===== config.mk =====
export PLATFORM = ihp-sg13g2
export DESIGN_NAME = framebuffer_scheduler_flat
export DESIGN_NICKNAME = d
export VERILOG_FILES = /design/src/rtl/fb_sched_pkg.sv /design/src/rtl/framebuffer_scheduler_if.sv /design/src/rtl/burst_addr_gen.sv /design/src/rtl/framebuffer_scheduler.sv /design/src/flat_wrapper.sv
export SDC_FILE = /design/constraint.sdc
export NUM_CORES = 1
export LEC_CHECK = 0
export BUFFER_PORTS_ARGS = -buffer_cell sg13g2_buf_4
export CAP_MARGIN = 15
export CORE_MARGIN = 20
export CORE_UTILIZATION = 34
export CTS_BUF_LIST = sg13g2_buf_16
export DETAILED_ROUTE_END_ITERATION = 12
export PLACE_DENSITY = 0.58
export SYNTH_ARGS = -nofsm -noshare
export SYNTH_HDL_FRONTEND = slang
export SYNTH_SLANG_ARGS = --single-unit

===== constraint.sdc =====
create_clock -name clk -period 1.6 [get_ports clk]
set_input_delay 0.08 -clock clk [delete_from_list [all_inputs] [get_ports clk]]
set_output_delay 0.08 -clock clk [all_outputs]
set_load 0.01 [all_outputs]

===== src/rtl/fb_sched_pkg.sv =====
// Shared types and defaults for the SDRAM framebuffer scheduler.
// Command codes match the SDRAM controller command port.
package fb_sched_pkg;

    localparam int ADDR_W         = 22;
    localparam int FRAME_WORDS_DEF = 153600;
    localparam int BURST_DEF      = 8;
    localparam int RD_DEPTH_DEF   = 32;
    localparam int RD_URGENT_DEF  = 8;
    localparam int MAX_CONSEC_DEF = 4;

    typedef enum logic [1:0] {
        CMD_IDLE  = 2'd0,
        CMD_WRITE = 2'd1,
        CMD_READ  = 2'd2
    } sdram_cmd_e;

    typedef enum logic [1:0] {
        ST_IDLE,
        ST_WRITE,
        ST_READ
    } sched_state_e;

endpackage


===== src/rtl/framebuffer_scheduler_if.sv =====
// Bundle between scheduler, write/read FIFOs and the SDRAM controller.
// master = scheduler side, slave = FIFO/controller side.
interface framebuffer_scheduler_if;
    import fb_sched_pkg::*;

    logic [4:0]        wr_used;
    logic              wr_pop;
    logic              wr_frame_start;
    logic [5:0]        rd_used;
    logic              rd_push;
    logic [1:0]        command;
    logic [ADDR_W-1:0] data_address;
    logic              data_read_valid;
    logic              data_write_done;
    logic              busy;

    modport master (
        input  wr_used, wr_frame_start, rd_used,
        input  data_read_valid, data_write_done,
        output wr_pop, rd_push, command, data_address, busy
    );

    modport slave (
        output wr_used, wr_frame_start, rd_used,
        output data_read_valid, data_write_done,
        input  wr_pop, rd_push, command, data_address, busy
    );

endinterface


===== src/rtl/burst_addr_gen.sv =====
// Frame offset and buffer-select tracker for one stream.
// Steps one burst at a time; on frame wrap loads the next buffer bit.
module burst_addr_gen
    import fb_sched_pkg::*;
#(
    parameter int   FRAME_WORDS = FRAME_WORDS_DEF,
    parameter int   BURST       = BURST_DEF,
    parameter logic BUF_RST     = 1'b0
) (
    input  logic              clk,
    input  logic              rst_n,
    input  logic              i_step,
    input  logic              i_clear,
    input  logic              i_wrap_buf,
    output logic [ADDR_W-1:0] o_off,
    output logic              o_buf,
    output logic              o_wrap
);
    localparam logic [ADDR_W-1:0] STEP  = ADDR_W'(BURST);
    localparam logic [ADDR_W-1:0] LIMIT = ADDR_W'(FRAME_WORDS);

    logic [ADDR_W-1:0] r_off;
    logic              r_buf;
    logic [ADDR_W-1:0] w_next;

    assign w_next = r_off + STEP;
    assign o_wrap = i_step && (w_next == LIMIT);
    assign o_off  = r_off;
    assign o_buf  = r_buf;

    always_ff @(posedge clk or negedge rst_n) begin
        if (!rst_n) begin
            r_off <= '0;
            r_buf <= BUF_RST;
        end else if (i_clear) begin
            r_off <= '0;
        end else if (i_step) begin
            if (o_wrap) begin
                r_off <= '0;
                r_buf <= i_wrap_buf;
            end else begin
                r_off <= w_next;
            end
        end
    end

endmodule


===== src/rtl/framebuffer_scheduler.sv =====
// Arbitrates SDRAM bursts between camera writes and display reads,
// double-buffering frames so display only reads completed frames.
module framebuffer_scheduler
    import fb_sched_pkg::*;
#(
    parameter int FRAME_WORDS = FRAME_WORDS_DEF,
    parameter int BURST       = BURST_DEF,
    parameter int RD_DEPTH    = RD_DEPTH_DEF,
    parameter int RD_URGENT   = RD_URGENT_DEF,
    parameter int MAX_CONSEC  = MAX_CONSEC_DEF
) (
    input  logic clk,
    input  logic rst_n,
    framebuffer_scheduler_if.master bus
);
    localparam int BEAT_W = $clog2(BURST) + 1;
    localparam int CONS_W = $clog2(MAX_CONSEC + 1);

    localparam logic [5:0]        RD_LIM     = 6'(RD_DEPTH - BURST);
    localparam logic [5:0]        RD_URG     = 6'(RD_URGENT);
    localparam logic [4:0]        WR_MIN     = 5'(BURST);
    localparam logic [BEAT_W-1:0] BEAT_LAST  = BEAT_W'(BURST - 1);
    localparam logic [CONS_W-1:0] CONS_MAX   = CONS_W'(MAX_CONSEC);
    localparam logic [ADDR_W-1:0] FRAME_BASE = ADDR_W'(FRAME_WORDS);

    sched_state_e      r_state;
    sched_state_e      w_next;
    sdram_cmd_e        r_cmd;
    logic [ADDR_W-1:0] r_addr;
    logic [BEAT_W-1:0] r_beat;
    logic [CONS_W-1:0] r_consec;
    logic              r_last_wr;
    logic              r_done_buf;
    logic              r_pend;

    logic              w_idle, w_rd_ok, w_rd_urg, w_wr_ok;
    logic              w_gnt_wr, w_gnt_rd;
    logic              w_wr_beat, w_rd_beat, w_last;
    logic              w_wr_step, w_rd_step, w_wr_clr;
    logic [ADDR_W-1:0] w_wr_off, w_rd_off, w_wr_addr, w_rd_addr;
    logic              w_wr_buf, w_rd_buf, w_wr_wrap, w_rd_wrap_unused;

    assign w_idle    = (r_state == ST_IDLE);
    assign w_rd_ok   = bus.rd_used <= RD_LIM;
    assign w_rd_urg  = bus.rd_used < RD_URG;
    assign w_wr_ok   = bus.wr_used >= WR_MIN;
    assign w_wr_beat = (r_state == ST_WRITE) && bus.data_write_done;
    assign w_rd_beat = (r_state == ST_READ) && bus.data_read_valid;
    assign w_last    = (w_wr_beat || w_rd_beat) && (r_beat == BEAT_LAST);
    assign w_wr_step = w_wr_beat && w_last;
    assign w_rd_step = w_rd_beat && w_last;
    assign w_wr_clr  = w_idle && r_pend;

    // A pending frame restart must already affect this cycle's grant address
    assign w_wr_addr = (w_wr_buf ? FRAME_BASE : '0)
                     + (w_wr_clr ? '0 : w_wr_off);
    assign w_rd_addr = (w_rd_buf ? FRAME_BASE : '0) + w_rd_off;

    assign bus.wr_pop       = w_wr_beat;
    assign bus.rd_push      = w_rd_beat;
    assign bus.command      = r_cmd;
    assign bus.data_address = r_addr;
    assign bus.busy         = !w_idle;

    burst_addr_gen #(
        .FRAME_WORDS(FRAME_WORDS),
        .BURST      (BURST),
        .BUF_RST    (1'b0)
    ) u_wr_gen (
        .clk       (clk),
        .rst_n     (rst_n),
        .i_step    (w_wr_step),
        .i_clear   (w_wr_clr),
        .i_wrap_buf(~w_wr_buf),
        .o_off     (w_wr_off),
        .o_buf     (w_wr_buf),
        .o_wrap    (w_wr_wrap)
    );

    burst_addr_gen #(
        .FRAME_WORDS(FRAME_WORDS),
        .BURST      (BURST),
        .BUF_RST    (1'b1)
    ) u_rd_gen (
        .clk       (clk),
        .rst_n     (rst_n),
        .i_step    (w_rd_step),
        .i_clear   (1'b0),
        .i_wrap_buf(r_done_buf),
        .o_off     (w_rd_off),
        .o_buf     (w_rd_buf),
        .o_wrap    (w_rd_wrap_unused)
    );

    always_comb begin
        w_gnt_wr = 1'b0;
        w_gnt_rd = 1'b0;
        w_next   = r_state;
        unique case (r_state)
            ST_IDLE: begin
                if (w_rd_ok && w_rd_urg)
                    w_gnt_rd = 1'b1;
                else if (r_consec == CONS_MAX && r_last_wr && w_rd_ok)
                    w_gnt_rd = 1'b1;
                else if (r_consec == CONS_MAX && !r_last_wr && w_wr_ok)
                    w_gnt_wr = 1'b1;
                else if (w_wr_ok)
                    w_gnt_wr = 1'b1;
                else if (w_rd_ok)
                    w_gnt_rd = 1'b1;
                if (w_gnt_wr)
                    w_next = ST_WRITE;
                else if (w_gnt_rd)
                    w_next = ST_READ;
            end
            ST_WRITE, ST_READ: begin
                if (w_last)
                    w_next = ST_IDLE;
            end
            default: w_next = ST_IDLE;
        endcase
    end

    always_ff @(posedge clk or negedge rst_n) begin
        if (!rst_n) begin
            r_state    <= ST_IDLE;
            r_cmd      <= CMD_IDLE;
            r_addr     <= '0;
            r_beat     <= '0;
            r_consec   <= '0;
            r_last_wr  <= 1'b0;
            r_done_buf <= 1'b1;
            r_pend     <= 1'b0;
        end else begin
            r_state <= w_next;
            if (w_gnt_wr) begin
                r_cmd  <= CMD_WRITE;
                r_addr <= w_wr_addr;
                r_beat <= '0;
            end else if (w_gnt_rd) begin
                r_cmd  <= CMD_READ;
                r_addr <= w_rd_addr;
                r_beat <= '0;
            end else begin
                if (w_last)
                    r_cmd <= CMD_IDLE;
                if (w_wr_beat || w_rd_beat)
                    r_beat <= r_beat + BEAT_W'(1);
            end
            // Saturate so a long single-type run still yields at the limit
            if (w_gnt_wr || w_gnt_rd) begin
                r_last_wr <= w_gnt_wr;
                if (w_gnt_wr != r_last_wr)
                    r_consec <= CONS_W'(1);
                else if (r_consec != CONS_MAX)
                    r_consec <= r_consec + CONS_W'(1);
            end
            if (w_wr_wrap)
                r_done_buf <= w_wr_buf;
            r_pend <= ((r_pend && !w_idle) || bus.wr_frame_start)
                   && !w_wr_wrap;
        end
    end

endmodule


===== src/flat_wrapper.sv =====
// flat-port wrapper written by rule: the top's interface ports become plain ports
module framebuffer_scheduler_flat import fb_sched_pkg::*;
#(
    parameter int FRAME_WORDS = FRAME_WORDS_DEF,
    parameter int BURST       = BURST_DEF,
    parameter int RD_DEPTH    = RD_DEPTH_DEF,
    parameter int RD_URGENT   = RD_URGENT_DEF,
    parameter int MAX_CONSEC  = MAX_CONSEC_DEF
)
  (clk, rst_n, bus_wr_used, bus_wr_frame_start, bus_rd_used, bus_data_read_valid, bus_data_write_done, bus_wr_pop, bus_rd_push, bus_command, bus_data_address, bus_busy);
  framebuffer_scheduler_if bus_i ();
  input  logic clk;
  input  logic rst_n;
  input wire logic [$bits(bus_i.wr_used)-1:0] bus_wr_used;
  input wire logic [$bits(bus_i.wr_frame_start)-1:0] bus_wr_frame_start;
  input wire logic [$bits(bus_i.rd_used)-1:0] bus_rd_used;
  input wire logic [$bits(bus_i.data_read_valid)-1:0] bus_data_read_valid;
  input wire logic [$bits(bus_i.data_write_done)-1:0] bus_data_write_done;
  output wire logic [$bits(bus_i.wr_pop)-1:0] bus_wr_pop;
  output wire logic [$bits(bus_i.rd_push)-1:0] bus_rd_push;
  output wire logic [$bits(bus_i.command)-1:0] bus_command;
  output wire logic [$bits(bus_i.data_address)-1:0] bus_data_address;
  output wire logic [$bits(bus_i.busy)-1:0] bus_busy;
  assign bus_i.wr_used = bus_wr_used;
  assign bus_i.wr_frame_start = bus_wr_frame_start;
  assign bus_i.rd_used = bus_rd_used;
  assign bus_i.data_read_valid = bus_data_read_valid;
  assign bus_i.data_write_done = bus_data_write_done;
  assign bus_wr_pop = bus_i.wr_pop;
  assign bus_rd_push = bus_i.rd_push;
  assign bus_command = bus_i.command;
  assign bus_data_address = bus_i.data_address;
  assign bus_busy = bus_i.busy;
  framebuffer_scheduler #(.FRAME_WORDS(FRAME_WORDS), .BURST(BURST), .RD_DEPTH(RD_DEPTH), .RD_URGENT(RD_URGENT), .MAX_CONSEC(MAX_CONSEC)) u_core (.clk(clk), .rst_n(rst_n), .bus(bus_i));
endmodule

Word-level counts from Yosys, hierarchy flattened
Index checks and enable logic that the tools add are counted.
- add/sub/neg operators: 6
- order comparisons: 3
- equal/unequal tests: 10
- mux-type cells: 33
- bitwise gates (word level): 2
- reduce and logical (&&, ||, !) cells: 32
- operator list (kind ; number):
    $mux 22 ; 7
    $add 22x22->22 ; 2
    $add 22x4->22 const B ; 2
    $eq 22x18->1 const B ; 2
    $mux 18 ; 2
    $logic_and 1x1->1 ; 15
    $mux 1 ; 13
    $mux 4 ; 3
    $mux 2 ; 5
    $le 6x5->1 const B ; 1
    $lt 6x4->1 const B ; 1
    $mux 3 ; 2
    $ne 3x3->1 const B ; 2
    $reduce_and 2->1 ; 3
    $reduce_bool 2->1 ; 3
    $reduce_bool 3->1 ; 2
    $ge 5x4->1 const B ; 1
    $add 4x1->4 const B ; 1
    $eq 4x3->1 const B ; 1
    $pmux 2 s2 ; 1
    $add 3x1->3 const B ; 1
    $eq 3x3->1 const B ; 1
    $logic_not 1->1 ; 3
    $logic_or 1x1->1 ; 3
    other kinds (8) ; 9
- register bits after elaboration: 82
- input bits: 16
- output and inout bits: 27
- logic and storage cells: 98

Longest topological paths before layout
Gate-level depths: netlist (run 1).
- word-level depth: 11
- gate-level depth with buffers: 9
- mapped depth without buffers: 7

Cells and area by module
From an unflattened synthesis (run 1), not the netlist that was laid out.
- cells, all modules: 521
- area, all modules: 8168.4 um^2
- by module, submodules not included (module ; times used ; cells each ; area each (um^2)):
    framebuffer_scheduler ; 1 ; 277 ; 4145.8
    burst_addr_gen at u_core.u_wr_gen ; 1 ; 122 ; 2032.1
    burst_addr_gen at u_core.u_rd_gen ; 1 ; 122 ; 1990.4

Least setup slack after synthesis (run 1)
Ideal clock, no wire load.
- kind: register -> register
- start: register u_core.u_wr_gen.r_off[12] (netlist: u_core.u_wr_gen.o_off[12])
- end: register u_core.r_done_buf
- setup time: 0.122 ns
- arrival: 1.462 ns
- slack: 0.016 ns
- stages on the path, launching flop included: 9
- clock period less this slack: 1.584 ns
- path through: dfrbpq_1 > buf_16 > nand4_1 > nor4_2 > nand4_1 > a221oi_1 > and2_1 > buf_8 > mux2_1
- cells in the longest elaborated chain, start to end: 3
- RTL lines (element ; RTL line ; text):
    start: declaration ; burst_addr_gen.sv:22 ; logic [ADDR_W-1:0] r_off;
    start signal: assignment ; burst_addr_gen.sv:42 ; r_off <= w_next;
    $add 22x4->22 ; burst_addr_gen.sv:26 ; assign w_next = r_off + STEP;
    $eq 22x18->1 ; burst_addr_gen.sv:27 ; assign o_wrap = i_step && (w_next == LIMIT);
    $logic_and 1x1->1 ; burst_addr_gen.sv:27 ;
    end signal: assignment ; framebuffer_scheduler.sv:159 ; r_done_buf <= w_wr_buf;
    end: declaration ; framebuffer_scheduler.sv:33 ; logic r_done_buf;
No other way between the ends.
A chain may end at the register's enable or synchronous reset.

Worst setup path after layout (run 1)
- start: register u_core.u_wr_gen.r_off[4] (netlist: u_core.u_wr_gen.o_off[4])
- end: register u_core.u_wr_gen.r_off[11] (netlist: u_core.u_wr_gen.o_off[11])
- cells in the longest elaborated chain, start to end: 6
- RTL lines (element ; RTL line ; text):
    $add 22x4->22 (*) ; burst_addr_gen.sv:26 ;
    $eq 22x18->1 ; burst_addr_gen.sv:27 ;
    $logic_and 1x1->1 ; burst_addr_gen.sv:27 ;
    $mux 22 (*) ; burst_addr_gen.sv:38 ; if (o_wrap) begin
    $mux 22 (*) ; burst_addr_gen.sv:37 ; end else if (i_step) begin
    $mux 22 (*) ; burst_addr_gen.sv:35 ; end else if (i_clear) begin
Mark *: on every way between the ends. The rest lies on a longest branch, timed or not. The select of a mux whose other input is x is not followed.

==> flow_summary_export.csv, run 1 <==
group,metric,value,unit
place,port_buffers,39,
setup_path,critPathKind,"reg2reg",
setup_path,worstSetupStartpointType,"flop",
run_status,status,"finished with violations",
die,dieArea,36000,µm²
die,dieHeight,190,µm
die,rows,38,
yosys,synth-seq-cells,74,
drt,vias_per_cell,6.12,
drt,wl_per_cell,25.9,µm
setup_path,arrival,1.65,ns
timing,relSlewSlack,0.863,
setup_path,path_max_fanout,4,
layout,layout_commonest_cell,"dfrbpq_1",
drt,vias,3434,
drt,drtAntennaViolNets,0,
global_routing,grt_pass1_wl,23100,µm
clock_tree,clk_path_buf_depth,2,
layout,fin_nets,573,
power_and_ir_drop,switchingPower,1250,µW
drt,drt-pass1-iter-count,4,
timing,setup_viol,0,
power_and_ir_drop,power.density,669,nW/µm²
die,initial_core_util,0.355,
layout,n_antenna_cell,0,
yosys,yosys_warnings,1,
timing,fin_hold_ws,0.0348,ns
power_and_ir_drop,switching_share,0.205,
yosys,ys_seq_area_frac,0.476,
yosys,ys_top_cells_by_area,"dfrbpq_1 48%, xnor2_1 6.5%, o21ai_1 5.8%",
clock_tree,clockRootBuffer,"buf_16",
timing,finalHoldViolations,0,
yosys,synth_top_cell_by_area,"dfrbpq_1",
run_status,violations,"fanout limit",
die,n_tap_cell,0,
yosys,yosysTopAreaCellShare,0.476,
global_routing,grtUsageTotal,0.0559,
power_and_ir_drop,power.share.clock,0.357,
clock_tree,clk_latency,0.21,ns
layout,design_area,9120,µm²
global_routing,grt_antenna_before_repair,0,
clock_tree,cts_tree,"done",
clock_tree,cts_max_level,4,
worst_hold_path,min_path_type,"in2reg",
drt,drt_iter0_markers,175,
power_and_ir_drop,p_seq_frac,0.490,
timing,fin_crit,1.56,ns
yosys,avgSynthCellArea,16.0,µm²
layout,area_delta_synth_final,19.8,%
global_routing,grt_max_degree,17,
job,maxCapViolCount,0,
yosys,synthCells,475,
timing,finalCritPeriodShare,0.976,
clock_tree,cts-buffers-inserted,17,
timing,drv_fanout,1,
drt,drt_wl_total,14500,µm
die,die_width,190,µm
clock_tree,path_clk_slew,0.02,ns
place,gp_congestion,0.455,
timing,fin_setup_tns,0,ns
clock_tree,cts_sinks,74,
setup_path,ff2ff_setup_slack,0.04,ns
yosys,synth_fp_nets,491,
layout,n_fill_cell,1322,
die,ios,43,
layout,final_cell_mix,"73 x dfrbpq_1, 59 x nand2_1, 54 x buf_1",
setup_path,required,1.69,ns
power_and_ir_drop,p_int,4840,µW
timing,max_freq,0.640,GHz
global_routing,grt_pass1_vias,3544,
place,dpl-instance-area,8240,µm²
clock_tree,cts_hold_buffers,0,
setup_path,crit_path_end_kind,"flop",
yosys,ys_types,31,
power_and_ir_drop,power_frac_comb,0.153,
place,dp_hpwl,11400,µm
layout,final_layout_size_suffix_gt1_frac,0.125,
power_and_ir_drop,ir_drop,6300,µV
timing,clock_skew,0.0102,ns
yosys,syn_area,7610,µm²
timing,drv_slew,0,
drt,drc,0,
timing,tightest_slew,0.343,ns
power_and_ir_drop,leakage,0.821,µW
die,core,21400,µm²
global_routing,grt.overflow.total,0,
-- worst paths after layout --
path | startpoint | endpoint | cells past startpoint
max | u_core.u_wr_gen.o_off[4]$_DFFE_PN0P_ | u_core.u_wr_gen.o_off[11]$_DFFE_PN0P_ | 8
min | bus_wr_frame_start | u_core.r_pend$_DFF_PN0_ | 3
max reg2reg | u_core.u_wr_gen.o_off[4]$_DFFE_PN0P_ | u_core.u_wr_gen.o_off[11]$_DFFE_PN0P_ | 8
min reg2reg | u_core.r_done_buf$_DFFE_PN1P_ | u_core.u_rd_gen.o_buf$_DFFE_PN1P_ | 2
max in group asynchronous | rst_n | u_core.bus.data_address[9]$_DFFE_PN0P_ | 3
min in group asynchronous | rst_n | u_core.u_wr_gen.o_off[16]$_DFFE_PN0P_ | 1
-- per-layer routing --
| layer | vias to the layer above | routed length [µm] | share of wire | global-route usage |
|---|---|---|---|---|
| Metal2 | 1550 | 8180 | 0.56 | 0.146 |
| Metal4 | 0 | 356 | 0.024 | 0.000496 |
| Metal5 | - | 0 | 0 | 0 |
| Metal1 | 1824 | - | - | - |
| Metal3 | 60 | 6010 | 0.41 | 0.0842 |
-- power groups by stage --
| stage | logic [µW] | clock network, µW | registers (µW) |
|---|---|---|---|
| global route | 1040 | 2280 | 3010 |
| finish | 932 | 2180 | 2990 |
| detailed placement | 935 | 0 | 3010 |
| CTS | 943 | 2200 | 2990 |
| floorplan | 496 | 0 | 2990 |
| global placement | 926 | 0 | 3000 |
-- per-stage QoR --
step	setup slack, ns	utilization	power [µW]	cells
after floorplan	0.0157	-	3490	475
after global placement	0.0604	0.384	3930	532
after detailed placement	0.0333	0.384	3940	532
after CTS	0.0316	0.422	6140	555
after global routing	-0.0294	0.425	6330	561
final	0.0376	0.425	6100	561
-- kinds of logic after synthesis --
kind of cell,Yosys count,synth area share
mux,13,0.0310
xor+xnor,51,0.0972
flops,74,0.476
compound gates,92,0.123
simple gates,186,0.210
buf+inv,59,0.0624
-- synth_stat cells --
| cell type | number |
|---|---|
| nor2b_1 | 5 |
| buf_8 | 2 |
| nor4_1 | 7 |
| nand2_1 | 59 |
| a221oi_1 | 9 |
| nor4_2 | 1 |
| buf_4 | 1 |
| nand3_1 | 20 |
| buf_16 | 1 |
| a22oi_1 | 2 |
| or2_1 | 3 |
| buf_1 | 28 |
| dfrbpq_1 | 74 |
| xnor2_1 | 34 |
| a21oi_1 | 19 |
| a21o_1 | 13 |
| and3_1 | 4 |
| buf_2 | 5 |
| nand3b_1 | 3 |
| nand2_2 | 1 |
| mux2_1 | 13 |
| nor2_1 | 41 |
| o21ai_1 | 49 |
| nand4_1 | 7 |
| xor2_1 | 17 |
| or3_1 | 4 |
| nand2b_1 | 6 |
| and2_1 | 11 |
| inv_1 | 22 |
| and4_1 | 3 |
| nor3_1 | 11 |
-- worst max-delay path: stages, from the launching register on --
cell and delay (ns):
dfrbpq_1 0.22, nand3_1 0.17, nor4_2 0.16, buf_2 0.13
nand4_1 0.13, a221oi_1 0.25, and2_2 0.19, buf_1 0.12
o21ai_1 0.08
-- cell type report --
| cell class | count | area (µm²) | share of cell area |
|---|---|---|---|
| multi-input cells | 342 | 3530 | 0.387 |
| inverters | 22 | 122 | 0.0133 |
| clock inverters | 6 | 32.7 | 0.00358 |
| flip-flops and latches | 74 | 3630 | 0.398 |
| clock buffers | 17 | 771 | 0.0846 |
| repair buffers | 100 | 1030 | 0.113 |
-- registers in the layout (all words and copies together), names as in the netlist --
register / count
u_core.u_wr_gen.o_off: 19
u_core.r_state: 2
u_core.r_pend: 1
u_core.r_last_wr: 1
u_core.u_rd_gen.o_off: 19
u_core.r_consec: 3
u_core.r_done_buf: 1
u_core.r_beat: 4
u_core.u_rd_gen.o_buf: 1
u_core.bus.data_address: 20
u_core.u_wr_gen.o_buf: 1
u_core.bus.command: 2
-- repair_timing --
| item | in CTS | in global routing |
|---|---|---|
| resized for setup | 0 | 6 |
| endpoints found under the setup margin | 0 | 16 |
| setup buffers | 0 | 6 |
Note: power is estimated with default switching activity, not from simulation.
==> inputs of run 2 (changes only) <==
--- a/config.mk
+++ b/config.mk
@@ -7,11 +7,12 @@
 export LEC_CHECK = 0
 export BUFFER_PORTS_ARGS = -buffer_cell sg13g2_buf_4
 export CAP_MARGIN = 15
-export CORE_MARGIN = 20
+export CORE_MARGIN = 22
 export CORE_UTILIZATION = 34
 export CTS_BUF_LIST = sg13g2_buf_16
 export DETAILED_ROUTE_END_ITERATION = 12
 export PLACE_DENSITY = 0.58
 export SYNTH_ARGS = -nofsm -noshare
 export SYNTH_HDL_FRONTEND = slang
+export SYNTH_HIERARCHICAL = 1
 export SYNTH_SLANG_ARGS = --single-unit
==> run 2 against run 1 <==
Compared with the run above: the run still ends with fanout limit unresolved; sequential share of layout area decreased by 1.7 points; global-route usage decreased by 0.15 points; register-to-register slack improved by 0.07 ns; synthesized area increased by 7.1%; clock skew decreased by 0.0042 ns; maximum frequency increased by 4.9%; power increased by 5.0%; wire length increased by 7.1%.
==> flow_summary_export.csv, run 2 <==
group,metric,value,unit
global_routing,grt_pass1_vias,3867,
setup_path,ff2ff_path_depth,6,
die,dieHeight,199,µm
clock_tree,cts_sinks,76,
worst_hold_path,hold_depth,3,
layout,n_fill_cell,1458,
layout,area_delta_synth_final,20.0,%
die,rows,40,
timing,setup_ws,0.111,ns
yosys,synthCells,519,
setup_path,path_max_fanout,6,
drt,drtAntennaViolNets,0,
timing,clock_skew,0.00592,ns
clock_tree,cts_hold_buffers,0,
drt,wl_per_cell,25.1,µm
timing,max_freq,0.671,GHz
worst_hold_path,holdPathEnd,"u_core/r_pend$_DFF_PN0_",
setup_path,timing.rr.start,"u_core/u_wr_gen/o_off[7]$_DFFE_PN0P_",
setup_path,ff2ff_setup_slack,0.11,ns
clock_tree,clk_latency,0.21,ns
clock_tree,cts_max_level,4,
timing,rsz0062_at_grt,"true",
yosys,avgSynthCellArea,15.7,µm²
die,die_width,199,µm
worst_hold_path,min_path_type,"in2reg",
timing,setup_viol,0,
setup_path,slowest_stage,"nor4_2",
global_routing,grt_antenna_before_repair,0,
timing,relSlewSlack,0.870,
clock_tree,cts_setup_buffers,0,
die,initial_core_util,0.349,
power_and_ir_drop,leakage,0.900,µW
drt,drc,0,
timing,fin_hold_ws,0.0237,ns
timing,drv_slew,0,
die,core,23400,µm²
global_routing,grtUsageTotal,0.0544,
setup_path,crit_path_end_kind,"flop",
drt,drt-pass1-iter-count,4,
drt,vias_per_cell,6.14,
run_status,violations,"fanout limit",
die,ios,43,
worst_hold_path,hp-start,"bus_wr_frame_start",
place,port_buffers,39,
die,n_tap_cell,0,
drt,drt_wl_total,15600,µm
setup_path,arrival,1.58,ns
die,dieArea,39500,µm²
clock_tree,clockRootBuffer,"buf_16",
setup_path,worstSetupStartpointType,"flop",
layout,largest_register_ffs,22,
timing,finalHoldViolations,0,
setup_path,critPathMaxStageDelay,0.27,ns
clock_tree,clk_path_buf_depth,2,
timing,fin_crit,1.49,ns
layout,fin_nets,635,
setup_path,required,1.69,ns
layout,layout_commonest_cell,"dfrbpq_1",
global_routing,grt_max_degree,20,
global_routing,grt_busiest_layer,"Metal2",
place,gp_congestion,0.483,
timing,finalCritPeriodShare,0.931,
power_and_ir_drop,design_power_total,6400,µW
power_and_ir_drop,ir_drop,12300,µV
yosys,syn_area,8150,µm²
layout,final_layout_size_suffix_gt1_frac,0.124,
run_status,status,"finished with violations",
yosys,yosys_warnings,6,
clock_tree,path_clk_slew,0.02,ns
job,maxCapViolCount,0,
global_routing,gr-usage-metal3,0.0810,
drt,vias,3812,
clock_tree,cts_tree,"done",
layout,final_cell_mix,"76 x dfrbpq_1, 53 x buf_1, 53 x nor2_1",
clock_tree,cts-buffers-inserted,17,
layout,n_antenna_cell,0,
setup_path,path_cells,"nand4_1 > nor4_2 > nand3_1 > a221oi_1 > buf_1 > o21ai_1",
global_routing,grt.overflow.total,0,
global_routing,grtUsagemetal2,0.143,
timing,tightest_slew,0.327,ns
timing,drv_fanout,1,
place,dp_slack,0.0563,ns
power_and_ir_drop,power.density,655,nW/µm²
setup_path,worstReg2RegEnd,"u_core/u_wr_gen/o_off[14]$_DFFE_PN0P_",
setup_path,critPathKind,"reg2reg",
drt,drt_iter0_markers,156,
place,dp_hpwl,12300,µm
global_routing,grtUsagemetal4,0.000791,
global_routing,grt_pass1_wl,24800,µm
run 2: timing repair:
item,CTS,global route
endpoints found under the hold margin,0,0
setup endpoints to repair,0,19
gates resized for setup,0,6
run 2: layer usage:
metal	share of wire	vias to the layer above	wire [µm]
Metal5	0.00090	-	14
Metal4	0.016	2	248
Metal3	0.41	72	6380
Metal2	0.57	1684	8930
Metal1	-	2054	-
run 2: per-stage QoR:
| step | util | instances | area, µm² | TNS [ns] |
|---|---|---|---|---|
| 5_1_grt | 0.419 | 621 | 9780 | -0.00764 |
| 4_1_cts | 0.417 | 621 | 9750 | 0 |
| 3_5_place_dp | 0.383 | 600 | 8960 | 0 |
| 2_1_floorplan | - | 524 | 8190 | 0 |
| 6_report | 0.419 | 621 | 9780 | 0 |
| 3_3_place_gp | 0.383 | 600 | 8960 | 0 |
run 2: final cells by class:
cell class	instances	area [µm²]	area share
flip-flops and latches	76	3720	0.381
clock buffers	17	771	0.0788
tie cells	8	58.1	0.00594
repair buffers	99	1030	0.105
multi-input cells	395	4060	0.415
clock inverters	4	21.8	0.00223
inverters	22	120	0.0122
run 2: worst max-delay path by stage:
| stage | startpoint | endpoint | slack [ns] | cells after the start |
|---|---|---|---|---|
| 2_1_floorplan | u_core/r_state[0]$_DFFE_PN0P_ | u_core/r_done_buf$_DFFE_PN1P_ | 0.04 | 8 |
| 3_3_place_gp | u_core/r_beat[0]$_DFFE_PN0P_ | u_core/u_rd_gen/o_off[19]$_DFFE_PN0P_ | 0.08 | 9 |
| 3_5_place_dp | u_core/r_beat[0]$_DFFE_PN0P_ | u_core/u_wr_gen/o_off[14]$_DFFE_PN0P_ | 0.06 | 9 |
| 4_1_cts | u_core/r_beat[0]$_DFFE_PN0P_ | u_core/r_done_buf$_DFFE_PN1P_ | 0.03 | 10 |
| 5_1_grt | u_core/r_state[0]$_DFFE_PN0P_ | u_core/r_done_buf$_DFFE_PN1P_ | -0.008 | 10 |
| 6_report | u_core/u_wr_gen/o_off[7]$_DFFE_PN0P_ | u_core/u_wr_gen/o_off[14]$_DFFE_PN0P_ | 0.11 | 6 |
run 2: critical path: cells and delay by family (launching register included):
family | cells | cell delay (ns)
AO/OA/AOI/OAI | 2 | 0.30
AND/OR/NAND/NOR | 3 | 0.68
flip-flops | 1 | 0.23
buffers and inverters | 1 | 0.16
run 2: power by group:
part / internal (µW) / switching, µW / total [µW]
Sequential: 2970 / 161 / 3130
Clock: 1540 / 631 / 2170
Combinational: 516 / 586 / 1100
==> inputs of run 3 (changes only) <==
--- a/config.mk
+++ b/config.mk
@@ -8,10 +8,11 @@
 export BUFFER_PORTS_ARGS = -buffer_cell sg13g2_buf_4
 export CAP_MARGIN = 15
 export CORE_MARGIN = 22
-export CORE_UTILIZATION = 34
+export CORE_UTILIZATION = 54
 export CTS_BUF_LIST = sg13g2_buf_16
 export DETAILED_ROUTE_END_ITERATION = 12
-export PLACE_DENSITY = 0.58
+export MAX_ROUTING_LAYER = Metal4
+export PLACE_DENSITY = 0.83
 export SYNTH_ARGS = -nofsm -noshare
 export SYNTH_HDL_FRONTEND = slang
 export SYNTH_HIERARCHICAL = 1
==> run 3 against run 2 <==
Compared with the run above: the flow still finishes with violations (fanout limit); final cell count is 0.81% higher; clock power hardly changed; sequential power hardly changed; clock-buffer cell count stayed put; critical endpoint is now u_core/u_wr_gen/o_buf$_DFFE_PN0P_; register-to-register slack worse by 0.06 ns; critical path depth is 3 higher; highest routed layer is now Metal4; sequential cell count stayed put; sequential share of layout area is 0.19 points lower; maximum frequency is 4.0% lower.
==> flow_summary_export.csv, run 3 (synthesis results as in run 2) <==
group,metric,value,unit
layout,area_delta_synth_final,20.7,%
setup_path,slowest_stage,"dfrbpq_1",
clock_tree,cts_tree,"done",
run_status,violations,"fanout limit",
setup_path,crit_path_end_kind,"flop",
drt,drt_wl_total,15800,µm
timing,finalHoldViolations,0,
setup_path,cp-endpoint,"u_core/u_wr_gen/o_buf$_DFFE_PN0P_",
clock_tree,clk_latency,0.22,ns
timing,setup_ws,0.0481,ns
layout,layout_commonest_cell,"dfrbpq_1",
timing,fin_crit,1.55,ns
setup_path,arrival,1.64,ns
layout,n_fill_cell,683,
die,dieHeight,167,µm
setup_path,ff2ff_path_depth,9,
drt,drt-pass1-iter-count,5,
power_and_ir_drop,leakage,0.384,µW
power_and_ir_drop,design_power_total,6420,µW
drt,drt_iter0_markers,344,
die,dieArea,27800,µm²
die,core,14800,µm²
worst_hold_path,min_path_type,"in2reg",
global_routing,grt_pass1_vias,3950,
timing,finalCritPeriodShare,0.970,
setup_path,timing.rr.start,"u_core/r_beat[1]$_DFFE_PN0P_",
clock_tree,cts-buffers-inserted,17,
timing,drv_slew,0,
timing,setup_viol,0,
die,n_tap_cell,0,
setup_path,ff2ff_setup_slack,0.05,ns
drt,drtAntennaViolNets,0,
global_routing,grt.overflow.total,0,
setup_path,worstReg2RegEnd,"u_core/u_wr_gen/o_buf$_DFFE_PN0P_",
global_routing,grt_antenna_before_repair,0,
global_routing,grt_max_degree,20,
drt,vias_per_cell,6.69,
clock_tree,cts_sinks,76,
power_and_ir_drop,power.density,652,nW/µm²
setup_path,path_max_fanout,3,
drt,vias,4187,
die,die_width,167,µm
place,port_buffers,39,
die,initial_core_util,0.551,
timing,tightest_slew,0.385,ns
timing,max_freq,0.644,GHz
clock_tree,cts_max_level,4,
layout,final_cell_mix,"74 x dfrbpq_1, 57 x buf_1, 54 x nor2_1",
clock_tree,clk_path_buf_depth,2,
place,dp_hpwl,11700,µm
power_and_ir_drop,ir_drop,12200,µV
timing,relSlewSlack,0.846,
place,gp_congestion,0.632,
die,ios,43,
clock_tree,clockRootBuffer,"buf_16",
layout,design_area,9840,µm²
global_routing,grtUsageTotal,0.108,
timing,clock_skew,0.0111,ns
layout,final_layout_size_suffix_gt1_frac,0.128,
drt,drc,0,
place,dp_slack,-0.0100,ns
setup_path,worstSetupStartpointType,"flop",
setup_path,required,1.69,ns
layout,n_antenna_cell,0,
setup_path,worstSetupStartpoint,"u_core/r_beat[1]$_DFFE_PN0P_",
setup_path,critPathKind,"reg2reg",
place,dp.cells,597,
place,dpl-instance-area,8930,µm²
layout,fin_cells,626,
global_routing,grt_pass1_wl,25500,µm
job,maxCapViolCount,0,
die,rows,32,
layout,fin_nets,640,
timing,drv_fanout,1,
drt,wl_per_cell,25.2,µm
timing,fin_hold_ws,0.0380,ns
setup_path,critPathMaxStageDelay,0.20,ns
run_status,status,"finished with violations",
setup_path,path_cells,"nand3_1 > buf_1 > nor3_2 > buf_2 > and4_1 > and2_2 > nand4_1 > a221oi_1 > mux2_1",
clock_tree,path_clk_slew,0.02,ns
layout,largest_register_ffs,22,
-- run 3: layout make-up --
type                            count  area (µm²)  share of cell area
Sequential cell                    76        3730               0.379
Timing Repair Buffer              104        1090               0.110
Clock buffer                       17         771              0.0784
Inverter                           22         120              0.0122
Tie cell                            8        58.1             0.00590
Clock inverter                      4        21.8             0.00221
Multi-Input combinational cell    395        4060               0.412
-- run 3: repair_timing --
action / in CTS / in global routing
gates cloned: 0 / 0
resized for setup: 1 / 7
hold buffers: 0 / 0
setup endpoints to repair: 2 / 26
setup buffers: 0 / 8
pin swaps: 0 / 6
-- run 3: per-stage QoR --
stage	utilization	setup TNS, ns
2_1_floorplan	-	0
3_3_place_gp	0.603	0
3_5_place_dp	0.603	-0.0176
4_1_cts	0.657	0
5_1_grt	0.665	-0.0425
6_report	0.665	0
-- run 3: how the worst min path moves through the flow --
| stage | start | to | slack (ns) | depth (start not counted) |
|---|---|---|---|---|
| after floorplan | bus_wr_frame_start | u_core/r_pend$_DFF_PN0_ | 0.17 | 2 |
| after global placement | bus_wr_frame_start | u_core/r_pend$_DFF_PN0_ | 0.25 | 3 |
| after detailed placement | bus_wr_frame_start | u_core/r_pend$_DFF_PN0_ | 0.25 | 3 |
| after CTS | bus_wr_frame_start | u_core/r_pend$_DFF_PN0_ | 0.03 | 3 |
| after global routing | bus_wr_frame_start | u_core/r_pend$_DFF_PN0_ | 0.04 | 3 |
| final | bus_wr_frame_start | u_core/r_pend$_DFF_PN0_ | 0.04 | 3 |
-- run 3: power by group --
group | total, µW | switching, µW | internal, µW
registers | 3150 | 173 | 2970
clock network | 2160 | 623 | 1540
logic | 1110 | 585 | 524
total | 6420 | 1380 | 5030
-- run 3: critical path, delay by kind of cell, from the launching register on --
kind / cells / cell delay [ns]
AND/OR/NAND/NOR: 5 / 0.65
flip-flops: 1 / 0.20
multiplexers: 1 / 0.19
AO/OA/AOI/OAI: 1 / 0.15
buffers and inverters: 2 / 0.23
-- run 3: per-layer routing --
layer | GRT usage | vias up | wire [µm]
Metal1 | - | 2065 | -
Metal2 | 0.218 | 1936 | 8670
Metal3 | 0.105 | 186 | 6110
Metal4 | 0.00210 | 0 | 979
Metal5 | - | - | 0
